### config.mk
export PLATFORM = asap7
export DESIGN_NAME = clock_set_ctrl
export DESIGN_NICKNAME = d
export VERILOG_FILES = /design/src/rtl/clock_pkg.sv /design/src/rtl/bcd2_counter.sv /design/src/rtl/clock_set_ctrl.sv
export SDC_FILE = /design/constraint.sdc
export NUM_CORES = 1
export LEC_CHECK = 0
export ABC_AREA = 1
export BUFFER_PORTS_ARGS = -buffer_cell BUFx2_ASAP7_75t_R
export CAP_MARGIN = 20
export CORE_UTILIZATION = 55
export CORNER = WC
export CTS_BUF_LIST = BUFx16f_ASAP7_75t_R
export CTS_CLUSTER_DIAMETER = 20
export DETAILED_ROUTE_END_ITERATION = 16
export GPL_ROUTABILITY_DRIVEN = 0
export GPL_TIMING_DRIVEN = 1
export PLACE_DENSITY_LB_ADDON = 0.05
export SLEW_MARGIN = 25
export SYNTH_ARGS = -nofsm -noshare
export SYNTH_HDL_FRONTEND = slang
export SYNTH_SLANG_ARGS = --single-unit
### constraint.sdc
# times in ps, capacitances in fF
create_clock -name clk -period 540 [get_ports clk]
set_input_delay 81 -clock clk [delete_from_list [all_inputs] [get_ports clk]]
set_output_delay 81 -clock clk [all_outputs]
set_load 2 [all_outputs]
### src/rtl/clock_pkg.sv
// Shared types and constants for the HH:MM:SS time-keeping / time-setting controller.
package clock_pkg;

   typedef enum logic [1:0] {
      ST_RUN    = 2'd0,
      ST_SET_HH = 2'd1,
      ST_SET_MM = 2'd2,
      ST_SET_SS = 2'd3
   } clk_state_t;

   localparam logic [1:0] SEL_HH   = 2'b00;
   localparam logic [1:0] SEL_MM   = 2'b01;
   localparam logic [1:0] SEL_SS   = 2'b10;
   localparam logic [1:0] SEL_NONE = 2'b11;

   localparam logic [7:0] HH_MAX = 8'h23;
   localparam logic [7:0] MS_MAX = 8'h59;

   // Plain two-digit BCD increment; the limit wrap is applied by the caller.
   function automatic logic [7:0] bcd_inc(input logic [7:0] v);
      logic [7:0] r;
      if (v[3:0] == 4'h9) begin
         r = {v[7:4] + 4'h1, 4'h0};
      end else begin
         r = {v[7:4], v[3:0] + 4'h1};
      end
      return r;
   endfunction

endpackage

### src/rtl/bcd2_counter.sv
// Two-digit BCD counter; wrap flags the increment that passes MAX and is fed back to load.
module bcd2_counter
   import clock_pkg::*;
#(
   parameter logic [7:0] MAX  = MS_MAX,
   parameter logic [7:0] INIT = 8'h00
) (
   input  logic       clk,
   input  logic       rst_n,
   input  logic       inc,
   input  logic       load,
   input  logic [7:0] load_val,
   output logic [7:0] value,
   output logic       wrap
);

   logic [7:0] value_q, value_d;

   assign wrap  = inc & (value_q == MAX);
   assign value = value_q;

   always_comb begin
      value_d = value_q;
      if (load) begin
         value_d = load_val;
      end else if (inc) begin
         value_d = bcd_inc(value_q);
      end
   end

   always_ff @(posedge clk or negedge rst_n) begin
      if (!rst_n) begin
         value_q <= INIT;
      end else begin
         value_q <= value_d;
      end
   end

endmodule

### src/rtl/clock_set_ctrl.sv
// Time-keeping and setting controller: BCD HH:MM:SS with RUN / SET_xx mode FSM.
// Optional hold-to-repeat on btn_inc is built when CLOCK_SET_AUTOREPEAT_EN is defined.
//
// state     | meaning
// ST_RUN    | time advances on tick_1hz, no field selected
// ST_SET_HH | time frozen, btn_inc bumps hours, hours blink
// ST_SET_MM | time frozen, btn_inc bumps minutes, minutes blink
// ST_SET_SS | time frozen, btn_inc bumps seconds, seconds blink
module clock_set_ctrl
   import clock_pkg::*;
#(
   parameter logic [7:0] INIT_HH    = 8'h12,
   parameter logic [7:0] INIT_MM    = 8'h00,
   parameter logic [7:0] INIT_SS    = 8'h00,
   parameter int         HOLD_TICKS = 2
) (
   input  logic       clk,
   input  logic       rst_n,
   input  logic       tick_1hz,
   input  logic       tick_2hz,
   input  logic       btn_mode,
   input  logic       btn_inc,
   output logic [7:0] hh,
   output logic [7:0] mm,
   output logic [7:0] ss,
   output logic       blink_en,
   output logic [1:0] blink_sel
);

   clk_state_t state_q, state_d;
   logic       mode_prev_q, inc_prev_q;
   logic       blink_en_q, blink_en_d;
   logic [1:0] blink_sel_q, blink_sel_d;

   logic mode_press, inc_press, in_set, repeat_inc, field_inc;
   logic hh_inc, mm_inc, ss_inc;
   logic hh_wrap, mm_wrap, ss_wrap;

   assign mode_press = btn_mode & ~mode_prev_q;
   assign inc_press  = btn_inc & ~inc_prev_q;
   assign in_set     = (state_q != ST_RUN);

`ifdef CLOCK_SET_AUTOREPEAT_EN
   localparam logic [7:0] HOLD_LIM = 8'(HOLD_TICKS);

   logic [7:0] hold_cnt_q, hold_cnt_d;

   always_comb begin
      hold_cnt_d = hold_cnt_q;
      repeat_inc = 1'b0;
      if (!in_set || !btn_inc || mode_press) begin
         hold_cnt_d = '0;
      end else if (tick_2hz) begin
         if (hold_cnt_q >= HOLD_LIM) begin
            repeat_inc = 1'b1;
         end else begin
            hold_cnt_d = hold_cnt_q + 8'd1;
         end
      end
   end

   always_ff @(posedge clk or negedge rst_n) begin
      if (!rst_n) begin
         hold_cnt_q <= '0;
      end else begin
         hold_cnt_q <= hold_cnt_d;
      end
   end
`else
   assign repeat_inc = 1'b0;
`endif

   // A mode press on the same edge swallows any pending increment.
   assign field_inc = in_set & ~mode_press & (inc_press | repeat_inc);

   assign ss_inc = in_set ? (field_inc & (state_q == ST_SET_SS)) : tick_1hz;
   assign mm_inc = in_set ? (field_inc & (state_q == ST_SET_MM)) : ss_wrap;
   assign hh_inc = in_set ? (field_inc & (state_q == ST_SET_HH)) : mm_wrap;

   always_comb begin
      state_d = state_q;
      if (mode_press) begin
         case (state_q)
            ST_RUN:    state_d = ST_SET_HH;
            ST_SET_HH: state_d = ST_SET_MM;
            ST_SET_MM: state_d = ST_SET_SS;
            default:   state_d = ST_RUN;
         endcase
      end
   end

   always_comb begin
      blink_sel_d = SEL_NONE;
      case (state_d)
         ST_SET_HH: blink_sel_d = SEL_HH;
         ST_SET_MM: blink_sel_d = SEL_MM;
         ST_SET_SS: blink_sel_d = SEL_SS;
         default:   blink_sel_d = SEL_NONE;
      endcase
   end

   always_comb begin
      blink_en_d = blink_en_q;
      if ((state_d == ST_RUN) || (state_d != state_q) || field_inc) begin
         blink_en_d = 1'b0;
      end else if (tick_2hz) begin
         blink_en_d = ~blink_en_q;
      end
   end

   always_ff @(posedge clk or negedge rst_n) begin
      if (!rst_n) begin
         state_q     <= ST_RUN;
         mode_prev_q <= 1'b1;
         inc_prev_q  <= 1'b1;
         blink_en_q  <= 1'b0;
         blink_sel_q <= SEL_NONE;
      end else begin
         state_q     <= state_d;
         mode_prev_q <= btn_mode;
         inc_prev_q  <= btn_inc;
         blink_en_q  <= blink_en_d;
         blink_sel_q <= blink_sel_d;
      end
   end

   bcd2_counter #(.MAX(MS_MAX), .INIT(INIT_SS)) u_ss (
      .clk      (clk),
      .rst_n    (rst_n),
      .inc      (ss_inc),
      .load     (ss_wrap),
      .load_val (8'h00),
      .value    (ss),
      .wrap     (ss_wrap)
   );

   bcd2_counter #(.MAX(MS_MAX), .INIT(INIT_MM)) u_mm (
      .clk      (clk),
      .rst_n    (rst_n),
      .inc      (mm_inc),
      .load     (mm_wrap),
      .load_val (8'h00),
      .value    (mm),
      .wrap     (mm_wrap)
   );

   bcd2_counter #(.MAX(HH_MAX), .INIT(INIT_HH)) u_hh (
      .clk      (clk),
      .rst_n    (rst_n),
      .inc      (hh_inc),
      .load     (hh_wrap),
      .load_val (8'h00),
      .value    (hh),
      .wrap     (hh_wrap)
   );

   assign blink_en  = blink_en_q;
   assign blink_sel = blink_sel_q;

endmodule

==> flow_metrics.env, run 1 <==
export IMPL_grt_max_degree=32
export IMPL_overflow=0
export IMPL_critical_path_class="reg2reg"
export IMPL_ys_ff_latch=31
export IMPL_worstPathRequired_ps=561
export IMPL_crit_top_cell="NAND2x2"
export IMPL_fin_nets=260
export IMPL_htree_levels=2
export IMPL_vias=1645
export IMPL_stdcell_area_um2=32.4
export IMPL_synthTopCellsByCount="INVx1 (35), DFFASRHQNx1 (31), NAND2x1 (19)"
export IMPL_ctsHoldBuffers=0
export IMPL_critPathCaptureType="register"
export IMPL_cpPeakStageDelay_ps=129
export IMPL_p_leak_nw=319
export IMPL_hpwl_um=310
export IMPL_die_x_um=8.88
export IMPL_fmax_mhz=2060
export IMPL_clk_path_buf_depth=2
export IMPL_path_cells="INVx2 > NAND3x1 > OAI21x1 > NAND2x2 > AOI21x1 > NAND2x2 > OR3x1 > XOR2x2"
export IMPL_hold_viol=0
export IMPL_diodes=0
export IMPL_cts_setup_buffers=0
export IMPL_area_growth_pct=24.5
export IMPL_crit_path_top_delay_cell="DFFASRHQNx1"
export IMPL_finalCritPeriodShare_pct=90.0
export IMPL_cts_tree="done"
export IMPL_crit_start="state_q[0]"
export IMPL_syn_inst=188
export IMPL_drc=0
export IMPL_place_area_um2=30.8
export IMPL_async_reset_ff_share_pct=100
export IMPL_hold_path_class="in2reg"
export IMPL_grt_pass1_wl_um=665
export IMPL_status="complete, no violations"
export IMPL_rsz0062_at_grt="no"
export IMPL_die_h_um=8.88
export IMPL_dp_cells=297
export IMPL_m2Wirelength_um=147
export IMPL_portBuffers=32
export IMPL_synth_ff_type="DFFASRHQNx1"
export IMPL_cts_sinks=31
export IMPL_vdd_ir_drop_max_v=0.00255
export IMPL_root_buffer="BUFx16f"
export IMPL_grt_usage_pct=6.70
export IMPL_cap_violations=0
export IMPL_layoutNonFillerInstCount=303
export IMPL_r2r_start="state_q[0]"
export IMPL_cts_buffers=5
export IMPL_ant_nets=0
export IMPL_core_area_um2=45.9
export IMPL_power_density_nw_per_um2=8230
export IMPL_start_kind="register"
export IMPL_relSlewSlack_pct=31.6
export IMPL_drv_slew=0
export IMPL_critPathArrivalTime_ps=507
export IMPL_dr_wl_m3_um=192
export IMPL_drt_wl_total_um=388
export IMPL_start_util_pct=56.7
export IMPL_synth_top_cell_area_share_pct=45.1
export IMPL_dieArea_um2=78.9
export IMPL_syn_avg_cell_area_um2=0.139
export IMPL_routed_via_density=5.43
export IMPL_clock_latency_ps=54
export IMPL_worstHoldStart="btn_inc"
export IMPL_setup_viol=0
export IMPL_worstMarginPinSlew_ps=219
export IMPL_critical_path_peak_fanout=6
export IMPL_yosysMostFrequentCell="INVx1"
export IMPL_ys_seq_area_share_pct=45.1
export IMPL_ys_types=28
export IMPL_yosys_warnings=1
export IMPL_pin_count=33
export IMPL_synth_area_leaders="DFFASRHQNx1 (45%), XOR2x2 (9.2%), NAND2x1 (6.4%), NOR2x1 (6.0%), INVx1 (5.9%)"
export IMPL_skew_ps=3.06
export IMPL_post_cts_resized=0
export IMPL_num_rows=25
export IMPL_grt_pass1_vias=1564
export IMPL_drive_above_1_share_pct=30.8
export IMPL_drt_iter0_drc=17
export IMPL_synth_top_area_cell="DFFASRHQNx1"
export IMPL_drt_pass1_iterations=2
export IMPL_path_clk_slew_ps=13
export IMPL_wl_m4_um=35
export IMPL_wl_per_cell_um=1.28
export IMPL_post_route_min_period_ps=486
export IMPL_synthesis_area_um2=26.0
export IMPL_tns_ps=0
[per-stage QoR]
| step | setup slack (ps) | util (%) | power [mW] | hold WS (ps) |
|---|---|---|---|---|
| after global placement | 64.3 | 67.0 | 0.197 | 94.0 |
| after CTS | 52.9 | 70.6 | 0.269 | 36.2 |
| after global routing | 37.6 | 70.6 | 0.276 | 35.4 |
| final | 54.2 | 70.6 | 0.267 | 37.1 |
| after detailed placement | 54.3 | 67.0 | 0.197 | 94.2 |
| after floorplan | 95.2 | - | 0.174 | 38.2 |
[worst paths after layout]
path / cells past startpoint / endpoint / slack [ps]
max reg2reg: 8 / u_mm.value[7] / 54
max: 8 / u_mm.value[7] / 54
min: 1 / inc_prev_q / 37
min in group asynchronous: 1 / u_hh.value[2] / 73
max in group asynchronous: 1 / inc_prev_q / 369
min reg2reg: 1 / u_ss.value[7] / 116
[layout by cell type (no fill, tap or decap), types with 3 or more instances in the layout]
cell	instances
OA21x2	3
XOR2x2	15
AO21x1	6
INVx2	6
AND3x1	5
NAND2x1	19
BUFx16f	5
BUFx2	33
OR3x1	6
AND4x1	3
OAI21x1	6
NOR2x1	18
AOI21x1	7
TIEHIx1	31
NAND3x1	3
AND2x2	10
DFFASRHQNx1	31
INVx1	36
[area by class of cell]
class	count	area [um^2]
Clock buffer	5	1.60
Fill cell	264	13.5
Timing Repair Buffer	33	2.41
Tie cell	31	1.36
Inverter	41	1.88
Sequential cell	31	11.8
Clock inverter	1	0.0437
Tap cell	50	1.46
Multi-Input combinational cell	111	11.9
[critical path, delay by kind of cell, from the launching register on]
family | cells | cell delay [ps]
simple gates | 4 | 141
xor+xnor | 1 | 53
flops | 1 | 129
compound gates | 2 | 93
buf+inv | 1 | 36
[registers in the layout, summed over array words and instances, names as in the netlist]
register and count:
mode_prev_q 1, u_mm.value 8, inc_prev_q 1, state_q 2, blink_sel 2, u_hh.value 8, u_ss.value 8, blink_en 1
[logic make-up (layout without fill, tap and decap cells)]
logic type,after synthesis,after routing,synth area share [%]
AO/OA/AOI/OAI,25,25,10.7
XOR/XNOR,16,16,9.85
AND/OR/NAND/NOR,70,70,25.2
flip-flops,31,31,45.1
buffers and inverters,45,80,8.96
other,1,31,0.168
[routing by layer]
layer | up-vias | share of wire [%] | global-route usage, %
M1 | 670 | - | -
M2 | 884 | 38 | 13.9
M3 | 71 | 49 | 13.3
M4 | 20 | 9.0 | 3.12
M5 | 0 | 3.6 | 2.44
M6 | 0 | 0 | 0
M7 | - | 0 | 0
[power by group]
| group | internal, mW | switching [mW] |
|---|---|---|
| Clock | 0.0500 | 0.0209 |
| Combinational | 0.0521 | 0.0496 |
| Sequential | 0.0740 | 0.0199 |
| Total | 0.176 | 0.0904 |
(Power assumes the default switching activity.)
==> run 2, diff against run 1 <==
==> constraint.sdc (replaced) <==
# times in ps, capacitances in fF
create_clock -name clk -period 540 [get_ports clk]
set_input_delay 108 -clock clk [delete_from_list [all_inputs] [get_ports clk]]
set_output_delay 108 -clock clk [all_outputs]
set_load 2 [all_outputs]
==> run 2 against run 1 <==
Clock skew about the same. Core utilization up 0.32 points. First-iteration DRC count down 12%. Cell count up 0.66%. Die area unchanged. Hold slack better by 25 ps. Power up 1.3%. Register-to-register slack worse by 2 ps. Clock-buffer cell count unchanged. Via count up 1.2%. Highest routed layer unchanged.
==> flow_metrics.env, run 2 (same netlist as run 1, synthesis figures left out) <==
export IMPL_status="complete, no violations"
export IMPL_hold_viol=0
export IMPL_vdd_ir_drop_max_v=0.00231
export IMPL_cts_tree="done"
export IMPL_critical_path_peak_fanout=6
export IMPL_ant_nets=0
export IMPL_grt_pass1_vias=1545
export IMPL_dieArea_um2=78.9
export IMPL_num_rows=25
export IMPL_rr_endpoint="u_mm.value[7]"
export IMPL_intPower_mw=0.177
export IMPL_layout_commonest_cell="INVx1"
export IMPL_grt_pass1_wl_um=633
export IMPL_drt_wl_total_um=383
export IMPL_drc=0
export IMPL_rsz0062_at_grt="no"
export IMPL_overflow=0
export IMPL_routed_via_density=5.46
export IMPL_drive_above_1_share_pct=31.8
export IMPL_root_buffer="BUFx16f"
export IMPL_whs_endpoint="inc_prev_q"
export IMPL_portBuffers=32
export IMPL_cts_buffers=5
export IMPL_pin_count=33
export IMPL_skew_ps=3.03
export IMPL_start_util_pct=56.7
export IMPL_wl_per_cell_um=1.26
export IMPL_switchingPower_mw=0.0928
export IMPL_clk_path_buf_depth=2
export IMPL_worstHoldStart="btn_inc"
export IMPL_fmax_mhz=2050
export IMPL_drt_iter0_drc=15
export IMPL_cts_setup_buffers=0
export IMPL_cap_violations=0
export IMPL_worstMarginPinSlew_ps=220
export IMPL_seq_power_share_pct=34.6
export IMPL_worstPathRequired_ps=563
export IMPL_setup_viol=0
export IMPL_finalCritPeriodShare_pct=90.3
export IMPL_crit_path_top_delay_cell="DFFASRHQNx1"
export IMPL_clkPwrFrac_pct=27.7
export IMPL_tns_ps=0
export IMPL_cpPeakStageDelay_ps=130
export IMPL_p_total_mw=0.270
export IMPL_diodes=0
export IMPL_p_comb_share_pct=37.7
export IMPL_path_cells="INVx2 > NAND3x1 > OAI21x1 > NAND2x2 > AOI21x1 > NAND2x2 > OR3x1 > XOR2x2"
export IMPL_critPathCaptureType="register"
export IMPL_r2r_start="state_q[0]"
export IMPL_grt_usage_pct=6.32
export IMPL_rr_worst_depth=8
export IMPL_drt_pass1_iterations=2
export IMPL_crit_top_cell="NAND2x2"
export IMPL_hold_path_class="in2reg"
export IMPL_clock_latency_ps=55
export IMPL_power_density_nw_per_um2=8300
export IMPL_rrSetupSlack_ps=52
export IMPL_relSlewSlack_pct=31.2
export IMPL_drv_slew=0
export IMPL_hpwl_um=303
export IMPL_critPathArrivalTime_ps=511
export IMPL_whs_ps=62.2
export IMPL_grt_max_degree=32
export IMPL_whs_path_depth=1
export IMPL_start_kind="register"
export IMPL_fin_nets=260
export IMPL_die_h_um=8.88
export IMPL_p_sw_share_pct=34.3
export IMPL_vias=1664
export IMPL_cts_sinks=31
export IMPL_area_growth_pct=25.0
export IMPL_critical_path_class="reg2reg"
export IMPL_die_x_um=8.88
export IMPL_post_route_min_period_ps=488
export IMPL_htree_levels=2
export IMPL_p_leak_nw=321
export IMPL_ctsHoldBuffers=0
export IMPL_mostFrequentLayoutCells="INVx1 (35), BUFx2 (33), DFFASRHQNx1 (31), TIEHIx1 (31), NAND2x1 (19)"
export IMPL_post_cts_resized=0
export IMPL_core_area_um2=45.9
export IMPL_path_clk_slew_ps=14
-- run 2: final cells by class --
type,instances,area [um^2]
clock buffer,5,1.60
clock inverter,3,0.190
fill,246,13.4
inverter,41,1.88
multi-input combinational,111,11.9
sequential,31,11.8
tap,50,1.46
tie,31,1.36
timing repair buffer,33,2.41
-- run 2: worst max-delay path: cells and delay by family, from the launching register on --
| family | cells | cell delay [ps] |
|---|---|---|
| flops | 1 | 130 |
| simple gates | 4 | 141 |
| xor+xnor | 1 | 53 |
| compound gates | 2 | 93 |
| buf+inv | 1 | 37 |
-- run 2: how the worst max path moves through the flow --
| stage | slack, ps | startpoint | depth (start not counted) | endpoint |
|---|---|---|---|---|
| final | 52 | state_q[0] | 8 | u_mm.value[7] |
| after global routing | 35 | state_q[0] | 8 | u_mm.value[7] |
| after CTS | 51 | state_q[0] | 8 | u_mm.value[7] |
| after detailed placement | 54 | state_q[0] | 8 | u_mm.value[7] |
| after global placement | 64 | state_q[0] | 8 | u_mm.value[7] |
| after floorplan | 95 | state_q[1] | 9 | u_mm.value[7] |
-- run 2: stage by stage --
step	worst slack [ps]	instance area, um^2	util (%)	instances
after global placement	63.6	30.8	67.0	297
final	52.4	32.6	70.9	305
after floorplan	95.2	27.4	-	218
after detailed placement	54.4	30.8	67.0	297
after global routing	34.7	32.6	70.9	305
after CTS	51.1	32.6	70.9	305
-- run 2: metal layers --
layer | global-route usage, % | up-vias | wire (um)
M1 | - | 672 | -
M2 | 12.9 | 904 | 149
M3 | 12.5 | 68 | 187
M4 | 3.12 | 20 | 31
M5 | 2.55 | 0 | 14
M6 | 0 | 0 | 0
M7 | 0 | - | 0
-- run 2: power groups by stage --
stage	clock (mW)	combinational (mW)	sequential (mW)
CTS	0.0752	0.103	0.0939
global route	0.0768	0.107	0.0953
floorplan	0	0.0833	0.0903
finish	0.0748	0.102	0.0937
global placement	0	0.102	0.0944
detailed placement	0	0.102	0.0947
==> run 3, diff against run 2 <==
--- a/config.mk
+++ b/config.mk
@@ -8,6 +8,7 @@
 export ABC_AREA = 1
 export BUFFER_PORTS_ARGS = -buffer_cell BUFx2_ASAP7_75t_R
 export CAP_MARGIN = 20
+export CORE_ASPECT_RATIO = 0.6
 export CORE_UTILIZATION = 55
 export CORNER = WC
 export CTS_BUF_LIST = BUFx16f_ASAP7_75t_R
==> run 3 against run 2 <==
Maximum frequency shrank 1.6%. Worst setup slack got worse by 8.2 ps. First-iteration DRC count increased to 3.2 times the previous value. Clock-buffer cell count unchanged. Hold slack got worse by 1.7 ps. Clock skew fell by 0.27 ps. Flip-flop and latch count is the same. Non-clock buffer count is 2 higher. Clock power down 3.3%. Combinational power about the same. Largest cell class unchanged.
==> flow_metrics.env, run 3 (same netlist as run 1, synthesis figures left out) <==
export IMPL_status="complete, no violations"
export IMPL_skew_ps=2.75
export IMPL_dieArea_um2=79.8
export IMPL_drt_wl_total_um=413
export IMPL_switchingPower_mw=0.0918
export IMPL_fmax_mhz=2020
export IMPL_die_x_um=10.9
export IMPL_r2r_start="state_q[0]"
export IMPL_finalCritPeriodShare_pct=91.8
export IMPL_vias=1640
export IMPL_drt_iter0_drc=48
export IMPL_diodes=0
export IMPL_p_sw_share_pct=34.1
export IMPL_pin_count=33
export IMPL_cpPeakStageDelay_ps=130
export IMPL_hold_path_class="in2async"
export IMPL_portBuffers=32
export IMPL_path_cells="INVx2 > NAND3x1 > OAI21x1 > NAND2x2 > AOI21x1 > NAND2x2 > OR3x1 > XOR2x2"
export IMPL_grt_max_degree=32
export IMPL_layoutNonFillerInstCount=294
export IMPL_htree_levels=2
export IMPL_intPower_mw=0.177
export IMPL_grt_usage_pct=6.86
export IMPL_cap_violations=0
export IMPL_crit_top_cell="NAND2x2"
export IMPL_vdd_ir_drop_max_v=0.00351
export IMPL_grt_pass1_vias=1528
export IMPL_rsz0062_at_grt="no"
export IMPL_layout_commonest_cell="INVx1"
export IMPL_place_area_um2=30.4
export IMPL_clk_path_buf_depth=2
export IMPL_hold_viol=0
export IMPL_mostFrequentLayoutCells="INVx1 (35), BUFx2 (33), DFFASRHQNx1 (31), TIEHIx1 (31), NAND2x1 (19)"
export IMPL_stdcell_area_um2=32.4
export IMPL_post_cts_resized=0
export IMPL_clkPwrFrac_pct=26.9
export IMPL_p_leak_nw=326
export IMPL_area_growth_pct=24.5
export IMPL_crit_path_end="u_mm.value[7]"
export IMPL_tns_ps=0
export IMPL_clock_latency_ps=54
export IMPL_num_rows=19
export IMPL_worstPathRequired_ps=561
export IMPL_root_buffer="BUFx16f"
export IMPL_rrSetupSlack_ps=44
export IMPL_wl_per_cell_um=1.40
export IMPL_fin_nets=262
export IMPL_cts_buffers=5
export IMPL_core_area_um2=45.4
export IMPL_drive_above_1_share_pct=32.0
export IMPL_drt_pass1_iterations=2
export IMPL_cts_setup_buffers=0
export IMPL_post_route_min_period_ps=496
export IMPL_setup_viol=0
export IMPL_critPathArrivalTime_ps=517
export IMPL_hpwl_um=330
export IMPL_routed_via_density=5.58
export IMPL_start_kind="register"
export IMPL_seq_power_share_pct=34.7
export IMPL_relSlewSlack_pct=65.5
export IMPL_cts_tree="done"
export IMPL_drc=0
export IMPL_rr_worst_depth=8
export IMPL_p_comb_share_pct=38.4
export IMPL_ctsHoldBuffers=0
export IMPL_die_h_um=7.33
export IMPL_crit_path_top_delay_cell="DFFASRHQNx1"
export IMPL_power_density_nw_per_um2=8300
export IMPL_ant_nets=0
export IMPL_start_util_pct=57.3
export IMPL_grt_pass1_wl_um=677
export IMPL_critPathCaptureType="register"
export IMPL_worstMarginPinSlew_ps=111
export IMPL_drv_slew=0
export IMPL_overflow=0
export IMPL_critical_path_peak_fanout=6
export IMPL_path_clk_slew_ps=13
export IMPL_critical_path_class="reg2reg"
export IMPL_cts_sinks=31
export IMPL_dp_cells=285
export IMPL_rr_endpoint="u_mm.value[7]"
export IMPL_crit_start="state_q[0]"
run 3: cell types whose count changed in the layout (fill, tap and decap cells not counted):
cell and change:
BUFx6f +2, INVx3 -1
run 3: per-layer routing:
layer	GRT usage, %	vias to the layer above	wire (um)
M1	-	675	-
M3	11.7	91	171
M5	2.61	0	16
M6	0	0	0
M4	2.92	22	46
M2	16.7	852	178
M7	0	-	0
run 3: critical path, delay by kind of cell, from the launching register on:
family | cells | cell delay [ps]
simple gates | 4 | 145
buf+inv | 1 | 38
flops | 1 | 130
xor+xnor | 1 | 53
compound gates | 2 | 95
run 3: power by group through the flow:
stage | Sequential, mW | Clock, mW | Combinational [mW]
after global routing | 0.0951 | 0.0753 | 0.108
after detailed placement | 0.0942 | 0 | 0.103
after global placement | 0.0940 | 0 | 0.103
final | 0.0935 | 0.0723 | 0.103
after floorplan | 0.0903 | 0 | 0.0833
after CTS | 0.0937 | 0.0730 | 0.104
run 3: worst min-delay path by stage:
stage                   from             to  slack (ps)  depth (start not counted)
3_3_place_gp   u_mm.value[3]  u_mm.value[3]         115                          2
2_1_floorplan          rst_n   blink_sel[0]          65                          0
3_5_place_dp   u_ss.value[7]  u_ss.value[7]         116                          1
6_report               rst_n  u_hh.value[5]          61                          1
4_1_cts              btn_inc     inc_prev_q          64                          1
5_1_grt                rst_n  u_hh.value[5]          61                          1
run 3: final cells by class:
type | instances | area, um^2
sequential | 31 | 11.8
fill | 244 | 13.0
tie | 31 | 1.36
multi-input combinational | 111 | 11.9
tap | 38 | 1.11
inverter | 41 | 1.88
timing repair buffer | 35 | 2.70
clock buffer | 5 | 1.60
clock inverter | 2 | 0.117
run 3: through the flow:
step | util, % | hold WS [ps] | total power, mW | setup WS (ps)
after floorplan | - | 65.2 | 0.174 | 95.2
after global placement | 66.9 | 115 | 0.197 | 63.4
after detailed placement | 66.9 | 116 | 0.198 | 48.8
after CTS | 70.7 | 64.1 | 0.270 | 42.1
after global routing | 71.4 | 60.9 | 0.279 | 24.5
final | 71.4 | 60.6 | 0.269 | 44.3
